<file path="src/rtl/ftf_pkg.sv">
// rtl/ftf_pkg.sv - Fibonacci constants and stage token type for the FTF encoder
package ftf_pkg;

    function automatic int unsigned fns(input int k);
        int unsigned a;
        int unsigned b;
        int unsigned t;
        a = 1;
        b = 1;
        for (int j = 3; j <= k; j++) begin
            t = a + b;
            a = b;
            b = t;
        end
        return b;
    endfunction

    function automatic int unsigned ftf_max_val(input int n);
        return fns(n + 2) - 1;
    endfunction

    function automatic int ftf_data_w(input int n);
        return $clog2(fns(n + 2));
    endfunction

    // Compare threshold for bit i; the MSB and odd bits look one Fibonacci step higher.
    function automatic int unsigned ftf_thresh(input int n, input int i);
        if (i == n - 1) return fns(n + 1);
        if (i % 2 == 1) return fns(i + 2);
        return fns(i + 1);
    endfunction

    localparam int FTF_CODE_MAX_W = 32;
    localparam int FTF_REM_W      = ftf_data_w(FTF_CODE_MAX_W);

    typedef struct packed {
        logic                      valid;
        logic [FTF_REM_W-1:0]      rem;
        logic [FTF_CODE_MAX_W-1:0] code;
        logic                      err;
    } ftf_tok_t;

endpackage

</file>
<file path="src/rtl/ftf_enc_slice.sv">
// rtl/ftf_enc_slice.sv - resolves code bits HI down to LO from a running remainder
module ftf_enc_slice
    import ftf_pkg::*;
#(
    parameter int CODE_W = 16,
    parameter int HI     = 15,
    parameter int LO     = 8
) (
    input  logic [FTF_REM_W-1:0]      rem_in,
    input  logic [FTF_CODE_MAX_W-1:0] code_in,
    output logic [FTF_REM_W-1:0]      rem_out,
    output logic [FTF_CODE_MAX_W-1:0] code_out
);

    // An empty range (HI < LO) makes this slice a pass-through.
    always_comb begin
        rem_out  = rem_in;
        code_out = code_in;
        for (int i = HI; i >= LO; i--) begin
            if (rem_out >= FTF_REM_W'(ftf_thresh(CODE_W, i))) begin
                code_out[i] = 1'b1;
                rem_out     = rem_out - FTF_REM_W'(fns(i + 1));
            end
        end
    end

endmodule

</file>
<file path="src/rtl/ftf_encoder_pipe.sv">
// rtl/ftf_encoder_pipe.sv - pipelined binary to FTF Fibonacci codeword encoder
module ftf_encoder_pipe
    import ftf_pkg::*;
#(
    parameter int CODE_W = 16,
    parameter int STAGES = 2
) (
    input  logic                           clock,
    input  logic                           reset_n,
    input  logic                           in_valid,
    output logic                           in_ready,
    input  logic [ftf_data_w(CODE_W)-1:0]  data_in,
    output logic                           out_valid,
    input  logic                           out_ready,
    output logic [CODE_W-1:0]              code_out,
    output logic                           range_err
);

    localparam int DATA_W = ftf_data_w(CODE_W);
    localparam int PER    = (CODE_W + STAGES - 1) / STAGES;

    ftf_tok_t tok_q [STAGES];
    ftf_tok_t tok_d [STAGES];

    logic [STAGES:0]           load;
    logic                      src_err;
    logic                      stg_vld      [STAGES];
    logic                      stg_err      [STAGES];
    logic [FTF_REM_W-1:0]      stg_rem_in   [STAGES];
    logic [FTF_CODE_MAX_W-1:0] stg_code_in  [STAGES];
    logic [FTF_REM_W-1:0]      stg_rem_out  [STAGES];
    logic [FTF_CODE_MAX_W-1:0] stg_code_out [STAGES];

    // Out-of-range values are clamped so the token encodes to all ones.
    always_comb begin
        src_err        = data_in > DATA_W'(ftf_max_val(CODE_W));
        stg_vld[0]     = in_valid;
        stg_err[0]     = src_err;
        stg_rem_in[0]  = src_err ? FTF_REM_W'(ftf_max_val(CODE_W)) : FTF_REM_W'(data_in);
        stg_code_in[0] = '0;
        for (int k = 1; k < STAGES; k++) begin
            stg_vld[k]     = tok_q[k-1].valid;
            stg_err[k]     = tok_q[k-1].err;
            stg_rem_in[k]  = tok_q[k-1].rem;
            stg_code_in[k] = tok_q[k-1].code;
        end
    end

    for (genvar k = 0; k < STAGES; k++) begin : g_stage
        localparam int HI = CODE_W - 1 - k * PER;
        localparam int LO = (HI - PER + 1 > 0) ? HI - PER + 1 : 0;

        ftf_enc_slice #(
            .CODE_W (CODE_W),
            .HI     (HI),
            .LO     (LO)
        ) u_slice (
            .rem_in   (stg_rem_in[k]),
            .code_in  (stg_code_in[k]),
            .rem_out  (stg_rem_out[k]),
            .code_out (stg_code_out[k])
        );
    end

    // load[k]: stage k takes a new token (or a bubble) at the next edge.
    always_comb begin
        load[STAGES] = out_ready;
        for (int k = STAGES - 1; k >= 0; k--) begin
            load[k] = !tok_q[k].valid || load[k+1];
        end
        for (int k = 0; k < STAGES; k++) begin
            tok_d[k] = tok_q[k];
            if (load[k]) begin
                tok_d[k] = '0;
                if (stg_vld[k]) begin
                    tok_d[k].valid = 1'b1;
                    tok_d[k].rem   = stg_rem_out[k];
                    tok_d[k].code  = stg_code_out[k];
                    tok_d[k].err   = stg_err[k];
                end
            end
        end
    end

    always_ff @(posedge clock) begin
        for (int k = 0; k < STAGES; k++) begin
            if (!reset_n) begin
                tok_q[k] <= '0;
            end else begin
                tok_q[k] <= tok_d[k];
            end
        end
    end

    assign in_ready  = reset_n && load[0];
    assign out_valid = tok_q[STAGES-1].valid;
    assign code_out  = tok_q[STAGES-1].code[CODE_W-1:0];
    assign range_err = tok_q[STAGES-1].err;

    logic unused_tail;
    assign unused_tail = ^{tok_q[STAGES-1].rem, tok_q[STAGES-1].code};

endmodule

</file>
<file path="config.mk">
export PLATFORM = asap7
export DESIGN_NAME = ftf_encoder_pipe
export DESIGN_NICKNAME = d
export VERILOG_FILES = /design/src/rtl/ftf_pkg.sv /design/src/rtl/ftf_enc_slice.sv /design/src/rtl/ftf_encoder_pipe.sv
export SDC_FILE = /design/constraint.sdc
export NUM_CORES = 1
export LEC_CHECK = 0
export BUFFER_PORTS_ARGS = -buffer_cell BUFx2_ASAP7_75t_R
export CORE_MARGIN = 1
export CORE_UTILIZATION = 45
export CORNER = TC
export CTS_CLUSTER_DIAMETER = 50
export CTS_CLUSTER_SIZE = 10
export DETAILED_ROUTE_END_ITERATION = 7
export MAX_ROUTING_LAYER = M5
export PLACE_DENSITY = 0.6
export SLEW_MARGIN = 20
export SYNTH_ARGS = -nofsm -noshare
export SYNTH_HDL_FRONTEND = slang
export SYNTH_SLANG_ARGS = --single-unit
</file>
<file path="constraint.sdc">
# times in ps, capacitances in fF
create_clock -name clock -period 3040 [get_ports clock]
set_input_delay 608 -clock clock [delete_from_list [all_inputs] [get_ports clock]]
set_output_delay 608 -clock clock [all_outputs]
set_load 5 [all_outputs]
</file>
======== Word level (Yosys, flattened, before mapping) ========
Memories as Yosys holds them, arrays and structs flattened.
Cells that the tools add are included.
cells by class
  mux-type cells .......................... 41
  $add $sub $neg .......................... 16
  reductions and logical operators ........ 5
  $lt $le $gt $ge ......................... 17
  bitwise logic cells ..................... 2
operators by type and width
  kind                                                                      count
  23-bit 2-to-1 mux                                                         16
  57-bit 2-to-1 mux                                                         6
  23-bit by 10-bit >= comparator with 1-bit output (second input constant)  2
  23-bit by 2-bit >= comparator with 1-bit output (second input constant)   2
  23-bit by 3-bit >= comparator with 1-bit output (second input constant)   2
  23-bit by 4-bit >= comparator with 1-bit output (second input constant)   2
  23-bit by 6-bit >= comparator with 1-bit output (second input constant)   2
  23-bit by 7-bit >= comparator with 1-bit output (second input constant)   2
  23-bit by 8-bit >= comparator with 1-bit output (second input constant)   2
  23-bit by 1-bit subtractor with 23-bit output (second input constant)     2
  23-bit by 2-bit subtractor with 23-bit output (second input constant)     2
  23-bit by 4-bit subtractor with 23-bit output (second input constant)     2
  23-bit by 6-bit subtractor with 23-bit output (second input constant)     2
  23-bit by 8-bit subtractor with 23-bit output (second input constant)     2
  23-bit by 1-bit >= comparator with 1-bit output (second input constant)   1
  23-bit by 10-bit subtractor with 23-bit output (second input constant)    1
  23-bit by 3-bit subtractor with 23-bit output (second input constant)     1
  23-bit by 5-bit subtractor with 23-bit output (second input constant)     1
  23-bit by 7-bit subtractor with 23-bit output (second input constant)     1
  23-bit by 9-bit subtractor with 23-bit output (second input constant)     1
  1-bit 2-to-1 mux                                                          18
  12-bit by 10-bit subtractor with 13-bit output (second input constant)    1
  12-bit by 11-bit >= comparator with 1-bit output (second input constant)  1
  12-bit > comparator (second input constant)                               1
  other kinds (5)                                                           8
word-level totals
  bits in registers ....................... 0
  RAM bits ................................ 114
  output and inout port bits .............. 19
  word-level logic and storage cells ...... 82
  memories kept ........................... 1
memories
  memory  words  width  read ports  clocked after memory_dff  wr ports  line                    source
  tok_q   2      57     2           0                         2         ftf_encoder_pipe.sv:22  ftf_tok_t tok_q [STAGES];

======== Longest topological paths before layout ========
Gate-level depths: netlist (run 1).
  depth after elaboration ................. 21
  gate-level depth with buffers ........... 32

======== Hierarchy ========
Synthesis (run 1) repeated with hierarchy kept, for this count alone.
second synthesis, totals
  cells, all modules ...................... 2205
  area, all modules ....................... 247.568 um^2
modules (own cells, without submodules)
  module                              times used  sequential area each (um^2)  cells each  area an instance (um^2)
  ftf_enc_slice (g_stage[1].u_slice)  1           0.000                        906         99.494
  ftf_enc_slice (g_stage[0].u_slice)  1           0.000                        874         97.613
  ftf_encoder_pipe                    1           21.870                       425         50.461

======== Worst setup path before layout (run 1) ========
Ideal clock, no wire load.
  kind .................................... input-to-reg
  start point ............................. input data_in[10]
  end point ............................... memory tok_q[0][34] (netlist bit)
  required time ........................... 3019.5 ps
  arrival ................................. 1496.3 ps
  library setup time ...................... 20.5 ps
  stages on the path ...................... 29
  path buffers ............................ 4
  setup slack ............................. 1523.2 ps
  cell sequence ........................... BUFx6f -> AO21x2 -> AOI21x1 -> AND5x1 -> AO21x1 -> BUFx6f -> AND3x4 -> XNOR2x2 -> AOI21x1 -> OAI21x1 -> OR3x1 -> OA211x2 -> OR4x1 -> AO221x1 -> BUFx6f -> OR2x2 -> OA31x2 -> OR4x1 -> AO32x1 -> NAND3x2 -> AO21x1 -> XNOR2x1 -> OA211x2 -> OR2x2 -> BUFx6f -> AO211x2 -> AO31x2 -> XNOR2x1 -> AO32x1
RTL lines
  item             line                    source
  start, declared  ftf_encoder_pipe.sv:12  input logic [ftf_data_w(CODE_W)-1:0] data_in,
  end, declared    ftf_encoder_pipe.sv:22

==> metrics.yaml, run 1 <==
cts-root-buf: "BUFx4"
seq_area_frac_synth_pct: 14.04
setup-tns-final_ps: 0
hold_viol: 0
clk_pin_slew_worst_paths_ps: 23
die-area_um2: 211.0
cts_sinks: 34
first_pass_iters: 4
fin_crit_ps: 1617
grt_pass1_vias: 5055
cts_setup_buffers: 0
io_buffers: 34
cap_violations: 0
drc_errors: 0
largest_reg_flops: 34
hp-class: "flop to flop"
initial_core_util_pct: 45.58
mostFrequentLayoutCells: "50 x INVx1, 50 x AND2x2, 46 x OA21x2"
relSlewSlack_pct: 53.96
p_sw_mw: 0.09062
antenna_cells: 0
cp_top_family: "compound AO/OA/AOI/OAI gates"
coreArea_um2: 154.9
synth_seq_cells: 34
htreeDepth: 2
r2r_end: "tok_q[1][1]$_SDFFE_PN0P_"
clkPwrFrac_pct: 7.2
track_usage_pct: 10.21
post-route-cell-area_um2: 74.49
ff2ff_path_depth: 9
swShare_pct: 44.06
hold_start: "tok_q[1][6]$_SDFFE_PN0P_"
vias: 5319
syn_to_final_growth_pct: 5.492
fin_skew_ps: 3.060
place_ws_ps: 1365
cpPeakStageDelay_ps: 77
yosysWarnings: 1
cts_tree: "built"
p_leak_nw: 59.83
wl_per_cell_um: 1.960
yosysUniqueCellTypes: 44
die_x_um: 14.53
grt_pass1_wl_mm: 2.283
globalplace.congestion: 0.6291
ant_nets: 0
ir_worst_vdd_uv: 1384
r2r_slack_ps: 2616
power_density_nw_per_um2: 2761
synthCells: 603
worstPathRequired_ps: 3083
netlist_area_um2: 70.61
grt_max_degree: 27
critPathCaptureType: "flop"
worstSetupStartpointType: "primary input"
placed_cell_area_um2: 73.03
setup_violations: 0
io_pins: 35
drt_wl_total_mm: 1.384
cts_buffers: 5
report.final.slew_viol_count: 0
largest_register: "tok_q"
whs_endpoint: "tok_q[1][6]$_SDFFE_PN0P_"
async_flop_share_pct: 0
tightest_slew_ps: 147.3
fin_cells: 706
cp.arrival_ps: 1661
drive_above_1_share_pct: 41.04
nets: 629
cts_hold_buf: 0
rsz0062_at_grt: "no"
critPathKind: "primary input to flop"
cts_resized: 0
gr-total-overflow: 0
cts.path.max_buffers: 2
path_buf_inv: 2
reg.largest.list: "tok_q: 34 flops"
crit_path_top_delay_cell: "AOI221x1"
rows: 46
ys.flop_type: "DFFHQNx1"
die_h_um: 14.53
min_path_cells: 2
rr_startpoint: "tok_q[0][38]$_SDFFE_PN0P_"
period_share_pct: 53.20
drtIter0Drc: 145
status: "finished, final reports clean"
dp_cells: 698
combPwrFrac_pct: 83.5
synth_nets: 619
worstPathMaxFanout: 13
avgSynthCellArea_um2: 0.1171
power_frac_seq_pct: 9.4
clkLatencyLatePin_ps: 56
p_int_mw: 0.1150
fmax_mhz: 618.3
via_per_inst: 7.534
dpl.hpwl_mm: 1.111
layout_setup_ws_ps: 1423
[worst max path at each step]
stage | startpoint | to | slack (ps) | depth (start not counted)
final | data_in[11] | tok_q[0][34]$_SDFFE_PN0P_ | 1423 | 26
after floorplan | data_in[10] | tok_q[0][34]$_SDFFE_PN0P_ | 1523 | 29
after CTS | data_in[11] | tok_q[0][34]$_SDFFE_PN0P_ | 1429 | 26
after global placement | data_in[11] | tok_q[0][34]$_SDFFE_PN0P_ | 1381 | 26
after detailed placement | data_in[11] | tok_q[0][34]$_SDFFE_PN0P_ | 1365 | 26
after global routing | data_in[11] | tok_q[0][34]$_SDFFE_PN0P_ | 1389 | 26
[cells in the mapped netlist, types with 2 or more instances]
library cell / number / area share [%]
NAND3x1: 4 / 0.91
AO221x1: 10 / 2.1
AO21x1: 34 / 4.2
AO22x1: 2 / 0.37
BUFx6f: 5 / 1.0
AO32x1: 11 / 1.8
OR5x1: 3 / 0.50
XNOR2x2: 32 / 7.3
AOI211x1: 4 / 0.99
NAND2x2: 2 / 0.41
BUFx3: 8 / 0.99
NOR3x1: 5 / 1.1
OA31x2: 7 / 2.2
AND4x1: 9 / 1.3
OA21x2: 46 / 6.6
AO21x2: 5 / 0.72
AOI22x1: 3 / 0.62
AO211x2: 3 / 0.99
BUFx2: 18 / 1.9
OA33x2: 2 / 0.41
DFFHQNx1: 34 / 14
AND3x1: 28 / 3.5
OR4x1: 14 / 2.0
NOR2x1: 30 / 3.7
AOI21x1: 11 / 1.8
INVx1: 50 / 3.1
OA22x2: 3 / 0.62
XNOR2x1: 5 / 1.2
AO31x2: 9 / 3.0
OAI22x1: 13 / 2.7
XOR2x2: 13 / 3.0
OAI21x1: 13 / 2.1
OR2x2: 15 / 1.9
AOI221x1: 2 / 0.58
OA211x2: 18 / 3.0
NAND2x1: 39 / 4.8
OR3x1: 37 / 4.6
AND2x2: 50 / 6.2
[cells by family (layout without fill, tap and decap cells)]
logic type      count (synthesis)  count (layout)  share of synthesized area, %
xor+xnor                       50              50                         11.46
simple gates                  240             240                         32.21
flops                          34              34                         14.04
compound gates                198             198                         35.31
buf+inv                        81              92                         6.979
[worst min-delay path, cell delays in order, from the launching register on]
cell      delay [ps]
DFFHQNx1          54
OR3x1             19
AOI21x1            9
[through the flow]
| step | power (mW) | hold WS [ps] | utilization (%) |
|---|---|---|---|
| after floorplan | 0.1845 | 65.14 | - |
| after global placement | 0.1904 | 67.39 | 47.14 |
| after detailed placement | 0.1918 | 67.58 | 47.14 |
| after CTS | 0.2064 | 67.91 | 48.08 |
| after global routing | 0.2145 | 68.29 | 48.08 |
| final | 0.2057 | 67.22 | 48.08 |
[metal layers]
| metal | vias up | wire, um | track usage (%) |
|---|---|---|---|
| M1 | 2196 | - | - |
| M2 | 2921 | 535 | 16.83 |
| M3 | 172 | 771 | 18.47 |
| M4 | 30 | 53 | 0.8075 |
| M5 | 0 | 24 | 1.194 |
| M6 | 0 | 0 | - |
| M7 | - | 0 | - |
[area by class of cell]
class	count	area, um2
Tap cell	92	2.683
Multi-Input combinational cell	488	55.77
Fill cell	853	80.44
Clock inverter	1	0.07290
Clock buffer	7	1.385
Timing Repair Buffer	34	2.479
Inverter	50	2.187
Sequential cell	34	9.914
[power by group through the flow]
| stage | sequential, mW | combinational [mW] | clock, mW |
|---|---|---|---|
| final | 0.0193 | 0.172 | 0.0147 |
| after global routing | 0.0194 | 0.180 | 0.0152 |
| after CTS | 0.0193 | 0.172 | 0.0149 |
| after detailed placement | 0.0198 | 0.172 | 0 |
| after global placement | 0.0198 | 0.171 | 0 |
| after floorplan | 0.0181 | 0.166 | 0 |
Note: power is estimated with default switching activity, not from simulation.
==> run 2: changes to the inputs <==
--- a/config.mk
+++ b/config.mk
@@ -5,6 +5,7 @@
 export SDC_FILE = /design/constraint.sdc
 export NUM_CORES = 1
 export LEC_CHECK = 0
+export ABC_AREA = 1
 export BUFFER_PORTS_ARGS = -buffer_cell BUFx2_ASAP7_75t_R
 export CORE_MARGIN = 1
 export CORE_UTILIZATION = 45
==> constraint.sdc (replaced) <==
# times in ps, capacitances in fF
create_clock -name clock -period 1670 [get_ports clock]
set_input_delay 334 -clock clock [delete_from_list [all_inputs] [get_ports clock]]
set_output_delay 334 -clock clock [all_outputs]
set_load 5 [all_outputs]
==> run 2 against run 1 <==
  * Via count decreased by 1.2%
  * Routed wire length fell by 7.3%
  * Synthesized cell count increased by 14%
  * Critical path depth up 21
  * Final cell count grew 15%
  * Non-clock buffer count is 3 higher
  * Sequential cell count unchanged
  * Worst hold slack gained 3.0 ps
  * First-iteration DRC count is 48% lower
  * Synthesized area increased by 5.0%
  * Setup slack got worse by 1300 ps
  * Clock skew rose by 0.43 ps
==> metrics.yaml, run 2 <==
via_per_inst: 6.482  # -14%
hold_viol: 0  # unchanged
die-area_um2: 220.1  # +4.3%
drt_wl_total_mm: 1.283  # -7.3%
die_x_um: 14.84  # +2.1%
cpPeakStageDelay_ps: 63  # -14 ps
clk_pin_slew_worst_paths_ps: 20  # -3 ps
wl_per_cell_um: 1.582  # -19%
yosysUniqueCellTypes: 32  # -27%
htreeDepth: 2  # unchanged
cp_common_cell: "OAI21x1"
cts_buffers: 5  # unchanged
async_flop_share_pct: 0  # unchanged
seq_area_frac_synth_pct: 13.37  # -0.67 points
grt_pass1_vias: 5008  # -0.93%
synth_common_cells: "106 x INVx1, 98 x NAND2x1, 83 x NOR2x1, 80 x OAI21x1, 59 x AOI21x1"
largest_register: "tok_q"
drtIter0Drc: 75  # -48%
die_h_um: 14.84  # +2.1%
nets: 732  # +16%
globalplace.congestion: 0.6217  # -1.2%
cts_sinks: 34  # unchanged
grt_pass1_wl_mm: 2.223  # -2.6%
status: "finished, final reports clean"
initial_core_util_pct: 45.65  # +0.073 points
cts_tree: "built"
fmax_mhz: 648.7
crit_path_top_delay_cell: "AOI21x1"
critPathCaptureType: "flop"
drive_above_1_share_pct: 24.41  # -17 points
setup_violations: 0  # unchanged
worstPathMaxFanout: 12  # -1
ys.flop_type: "DFFHQNx1"
ant_nets: 0  # unchanged
cts_resized: 0  # unchanged
worstSetupStartpointType: "primary input"
yosysWarnings: 1  # unchanged
io_buffers: 34  # unchanged
mostFrequentLayoutCells: "106 x INVx1, 98 x NAND2x1, 83 x NOR2x1"
cts-root-buf: "BUFx4"
tightest_slew_ps: 126.4  # -20.92 ps
cap_violations: 0  # unchanged
synth_nets: 705  # +14%
coreArea_um2: 162.4  # +4.8%
io_pins: 35  # unchanged
worstPathRequired_ps: 1710  # -1373 ps
cp_top_family: "compound AO/OA/AOI/OAI gates"
rows: 47  # +2.2%
synth_seq_cells: 34  # unchanged
setup-tns-final_ps: 0  # unchanged
fin_skew_ps: 3.490  # +0.4304 ps
largest_reg_flops: 34  # unchanged
hp-class: "flop to flop"
netlist_area_um2: 74.14  # +5.0%
multi_input_area_um2: 57.21  # +2.6%
antenna_cells: 0  # unchanged
synthTopCellsByArea: "DFFHQNx1 13%, OAI21x1 13%, NAND2x1 12%"
vias: 5257  # -1.2%
avgSynthCellArea_um2: 0.1076  # -8.1%
cts_setup_buffers: 0  # unchanged
rsz0062_at_grt: "no"
track_usage_pct: 9.381  # -0.83 points
clkLatencyLatePin_ps: 55  # about the same
fin_crit_ps: 1542
drc_errors: 0  # unchanged
cts.path.max_buffers: 2  # unchanged
syn_to_final_growth_pct: 6.411
synth_top_area_share_pct: 13.37  # -0.67 points
grt_max_degree: 29  # +7.4%
critPathKind: "primary input to flop"
cp.arrival_ps: 1582  # -79 ps
gr-total-overflow: 0  # unchanged
yosys.area.top_type: "DFFHQNx1"
path_buf_inv: 8  # +6
nFillCells: 918  # +7.6%
cts_hold_buf: 0  # unchanged
relSlewSlack_pct: 60.50  # +6.5 points
reg.largest.list: "tok_q: 34 flops"
dpl.hpwl_mm: 1.112  # +0.11%
synth.most_common_cell: "INVx1"
report.final.slew_viol_count: 0  # unchanged
first_pass_iters: 4  # unchanged
regArea_um2: 9.914  # unchanged
synthCells: 689  # +14%
period_share_pct: 92.31
final_common_cell: "INVx1"
==> run 2: changes by cell type after synthesis, moves of 17 or more <==
cell and delta:
XOR2x2 +32, OAI21x1 +67, NOR2x1 +53, AND3x1 -24, AOI21x1 +48, OA211x2 -17, INVx1 +56, OR3x1 -33
OA21x2 -36, XNOR2x2 -24, NAND2x1 +59
==> run 2: worst reg2reg max path, stage by stage, from the launching register on <==
cell      delay, ps
DFFHQNx1         67
AND4x1           26
NOR2x1           30
INVx1            15
AO21x1           25
XOR2x2           32
INVx1             9
OA211x2          35
INVx1            16
AND2x2           29
INVx1            13
OA21x2           21
XOR2x2           29
AND2x2           26
NOR2x1           18
XNOR2x2          43
AND2x2           23
INVx1             8
AO21x1           31
OAI21x1          21
XOR2x2           39
NAND2x1           9
AO21x1           24
AO32x1           31
AND2x2           20
==> run 2: final timing paths <==
check / endpoint / start / depth (start not counted) / slack, ps
setup / recovery: tok_q[0][38]$_SDFFE_PN0P_ / data_in[6] / 47 / 128
hold / removal: tok_q[1][1]$_SDFFE_PN0P_ / tok_q[1][1]$_SDFFE_PN0P_ / 3 / 70
setup reg to reg: tok_q[1][3]$_SDFFE_PN0P_ / tok_q[0][34]$_SDFFE_PN0P_ / 24 / 1026
hold reg to reg: tok_q[1][1]$_SDFFE_PN0P_ / tok_q[1][1]$_SDFFE_PN0P_ / 3 / 70
==> run 2: cell families after synthesis <==
logic type      count (synthesis)  share of synthesized area, %
simple gates                  271                         35.65
compound gates                196                         30.05
buf+inv                       135                         9.459
xor+xnor                       53                         11.47
flops                          34                         13.37
==> run 2: metal layers <==
metal  part of all wire [%]  up-vias  GRT usage, %  routed length [um]
M1                        -     2269             -                   -
M2                       41     2839         16.38                 532
M3                       54      124         16.21                 689
M4                      3.2       25        0.8990                  41
M5                      1.6        0        0.9540                  20
M6                        0        0             -                   0
M7                        0        -             -                   0
==> run 2: area by class of cell <==
cell class	instances	area share [%]
clock buffer	8	1.146
inverter	118	6.819
multi-input combinational	520	72.52
sequential	34	12.57
tap	94	3.474
timing repair buffer	37	3.474
==> run 2: per-stage QoR <==
| step | setup WS [ps] | cells | instance area, um2 | utilization, % | hold slack, ps |
|---|---|---|---|---|---|
| CTS | 126.9 | 811 | 78.89 | 48.58 | 71.11 |
| global placement | 90.38 | 803 | 77.99 | 48.02 | 70.31 |
| detailed placement | 69.07 | 803 | 77.99 | 48.02 | 70.36 |
| finish | 128.4 | 811 | 78.89 | 48.58 | 70.20 |
| floorplan | 221.2 | 689 | 74.14 | - | 71.27 |
| global route | 66.36 | 811 | 78.89 | 48.58 | 73.94 |
Power of run 2 is not shown: default switching activity piles up to over one toggle a cycle in this logic, so the estimate is an artifact.
==> run 3: changes to the inputs <==
--- a/config.mk
+++ b/config.mk
@@ -8,13 +8,13 @@
 export ABC_AREA = 1
 export BUFFER_PORTS_ARGS = -buffer_cell BUFx2_ASAP7_75t_R
 export CORE_MARGIN = 1
-export CORE_UTILIZATION = 45
+export CORE_UTILIZATION = 54
 export CORNER = TC
 export CTS_CLUSTER_DIAMETER = 50
 export CTS_CLUSTER_SIZE = 10
 export DETAILED_ROUTE_END_ITERATION = 7
 export MAX_ROUTING_LAYER = M5
-export PLACE_DENSITY = 0.6
+export PLACE_DENSITY = 0.7
 export SLEW_MARGIN = 20
 export SYNTH_ARGS = -nofsm -noshare
 export SYNTH_HDL_FRONTEND = slang
==> run 3 against run 2 <==
  * Sequential share of layout area barely moved
  * Global-route usage grew 1.4 points
  * Routed wire length decreased by 1.8%
  * Clock skew shrank 0.54 ps
  * First-iteration DRC count rose by 48%
  * Setup slack got worse by 27 ps
  * Register-to-register slack is essentially flat
  * Worst hold slack better by 0.52 ps
  * Core utilization grew 9.7 points
  * Cell area about the same
  * Via count increased by 0.74%
  * Fmax is 1.7% lower
==> metrics.yaml, run 3 (synthesis results as in run 2) <==
drc_errors: 0  # unchanged
wl_per_cell_um: 1.571  # -0.69%
cp.arrival_ps: 1608  # +27 ps
grt_pass1_wl_mm: 2.184  # -1.8%
io_buffers: 34  # unchanged
period_share_pct: 93.92  # +1.6 points
coreArea_um2: 135.4  # -17%
dpl.hpwl_mm: 1.092  # -1.9%
cts.path.max_buffers: 2  # unchanged
top_layer: "M5"
die-area_um2: 188.2  # -15%
report.final.slew_viol_count: 0  # unchanged
hold_viol: 0  # unchanged
tightest_slew_ps: 138.8  # +12.35 ps
largest_reg_flops: 34  # unchanged
grt_pass1_vias: 5010  # +0.040%
rsz0062_at_grt: "no"
relSlewSlack_pct: 56.64  # -3.9 points
hp-class: "flop to flop"
gr-total-overflow: 0  # unchanged
globalplace.congestion: 0.5595  # -10%
reg.largest.list: "tok_q: 34 flops"
clkLatencyLatePin_ps: 55  # about the same
syn_to_final_growth_pct: 6.451  # about the same
mostFrequentLayoutCells: "106 x INVx1, 98 x NAND2x1, 83 x NOR2x1"
htreeDepth: 2  # unchanged
m3_length_um: 690  # +0.15%
fmax_mhz: 637.6  # -1.7%
clk_pin_slew_worst_paths_ps: 22  # about the same
cts_buffers: 5  # unchanged
setup-tns-final_ps: 0  # unchanged
hold-worst-slack_ps: 70.72  # +0.5201 ps
largest_register: "tok_q"
setup_violations: 0  # unchanged
first_pass_iters: 2  # -2
cts_setup_buffers: 0  # unchanged
cp_common_cell: "OAI21x1"
drtIter0Drc: 111  # +48%
antenna_cells: 0  # unchanged
die_x_um: 13.72  # -7.5%
status: "finished, final reports clean"
cts_resized: 0  # unchanged
fin_crit_ps: 1568  # +26.83 ps
drt_wl_total_mm: 1.260  # -1.8%
track_usage_pct: 10.82  # +1.4 points
via_per_inst: 6.603  # +1.9%
final_common_cell: "INVx1"
drive_above_1_share_pct: 24.30  # -0.11 points
rows: 43  # -8.5%
vias: 5296  # +0.74%
nets: 731  # -0.14%
crit_path_top_delay_cell: "AOI21x1"
cpPeakStageDelay_ps: 63  # about the same
fin_skew_ps: 2.954  # -0.5360 ps
worstPathRequired_ps: 1710  # about the same
die_h_um: 13.72  # -7.5%
grt_max_degree: 29  # unchanged
cap_violations: 0  # unchanged
io_pins: 35  # unchanged
initial_core_util_pct: 54.75  # +9.1 points
cts_tree: "built"
wl_m2_um: 500  # -6.0%
ant_nets: 0  # unchanged
cp_top_family: "compound AO/OA/AOI/OAI gates"
worstSetupStartpointType: "primary input"
cts_hold_buf: 0  # unchanged
worstPathMaxFanout: 12  # unchanged
critPathKind: "primary input to flop"
cts_sinks: 34  # unchanged
critPathCaptureType: "flop"
cts-root-buf: "BUFx4"
path_buf_inv: 7  # -1
m4_wirelength_um: 51  # +24%
==> run 3: cell types whose count changed in the layout (fill, tap and decap cells not counted) <==
cell    change
BUFx2       -1
BUFx24      +1
BUFx3       -1
BUFx4f      -1
INVx5       +1
==> run 3: worst register-to-register path, stage delays in order (launching register included) <==
cell      delay (ps)
DFFHQNx1          68
AND4x1            26
NOR2x1            30
INVx1             15
AO21x1            25
XOR2x2            32
INVx1              9
OA211x2           35
INVx1             16
AND2x2            29
INVx1             14
OA21x2            21
XOR2x2            29
AND2x2            26
NOR2x1            17
XNOR2x2           42
AND2x2            23
INVx1              9
AO21x1            31
OAI21x1           21
XOR2x2            39
NAND2x1            9
AO21x1            23
AO32x1            31
AND2x2            20
==> run 3: cell type report <==
type                       count  area [um2]
multi-input combinational    520       57.21
sequential                    34       9.914
tap                           86       2.508
clock buffer                   7       1.152
fill                         804       56.50
inverter                     118       5.380
timing repair buffer          36       2.654
clock inverter                 1      0.1021
==> run 3: final timing paths <==
check	startpoint	endpoint	slack, ps	cells after the start
max	data_in[5]	tok_q[0][38]$_SDFFE_PN0P_	102	46
min	tok_q[1][1]$_SDFFE_PN0P_	tok_q[1][1]$_SDFFE_PN0P_	71	3
max reg2reg	tok_q[0][34]$_SDFFE_PN0P_	tok_q[1][3]$_SDFFE_PN0P_	1027	24
min reg2reg	tok_q[1][1]$_SDFFE_PN0P_	tok_q[1][1]$_SDFFE_PN0P_	71	3
==> run 3: per-stage QoR <==
stage               util, %  cell area, um2  worst slack [ps]  std cells
floorplan                 -           74.14             221.2        689
global placement      57.35           77.67             70.67        794
detailed placement    57.35           77.67             40.50        794
CTS                   58.28           78.92             100.3        802
global route          58.28           78.92             28.62        802
finish                58.28           78.92             101.6        802
==> run 3: per-layer routing <==
metal	up-vias	track usage [%]
M7	-	-
M6	0	-
M5	0	1.282
M4	28	0.8325
M3	156	19.22
M2	2845	18.27
M1	2267	-
Power of run 3 is left out for the same reason.
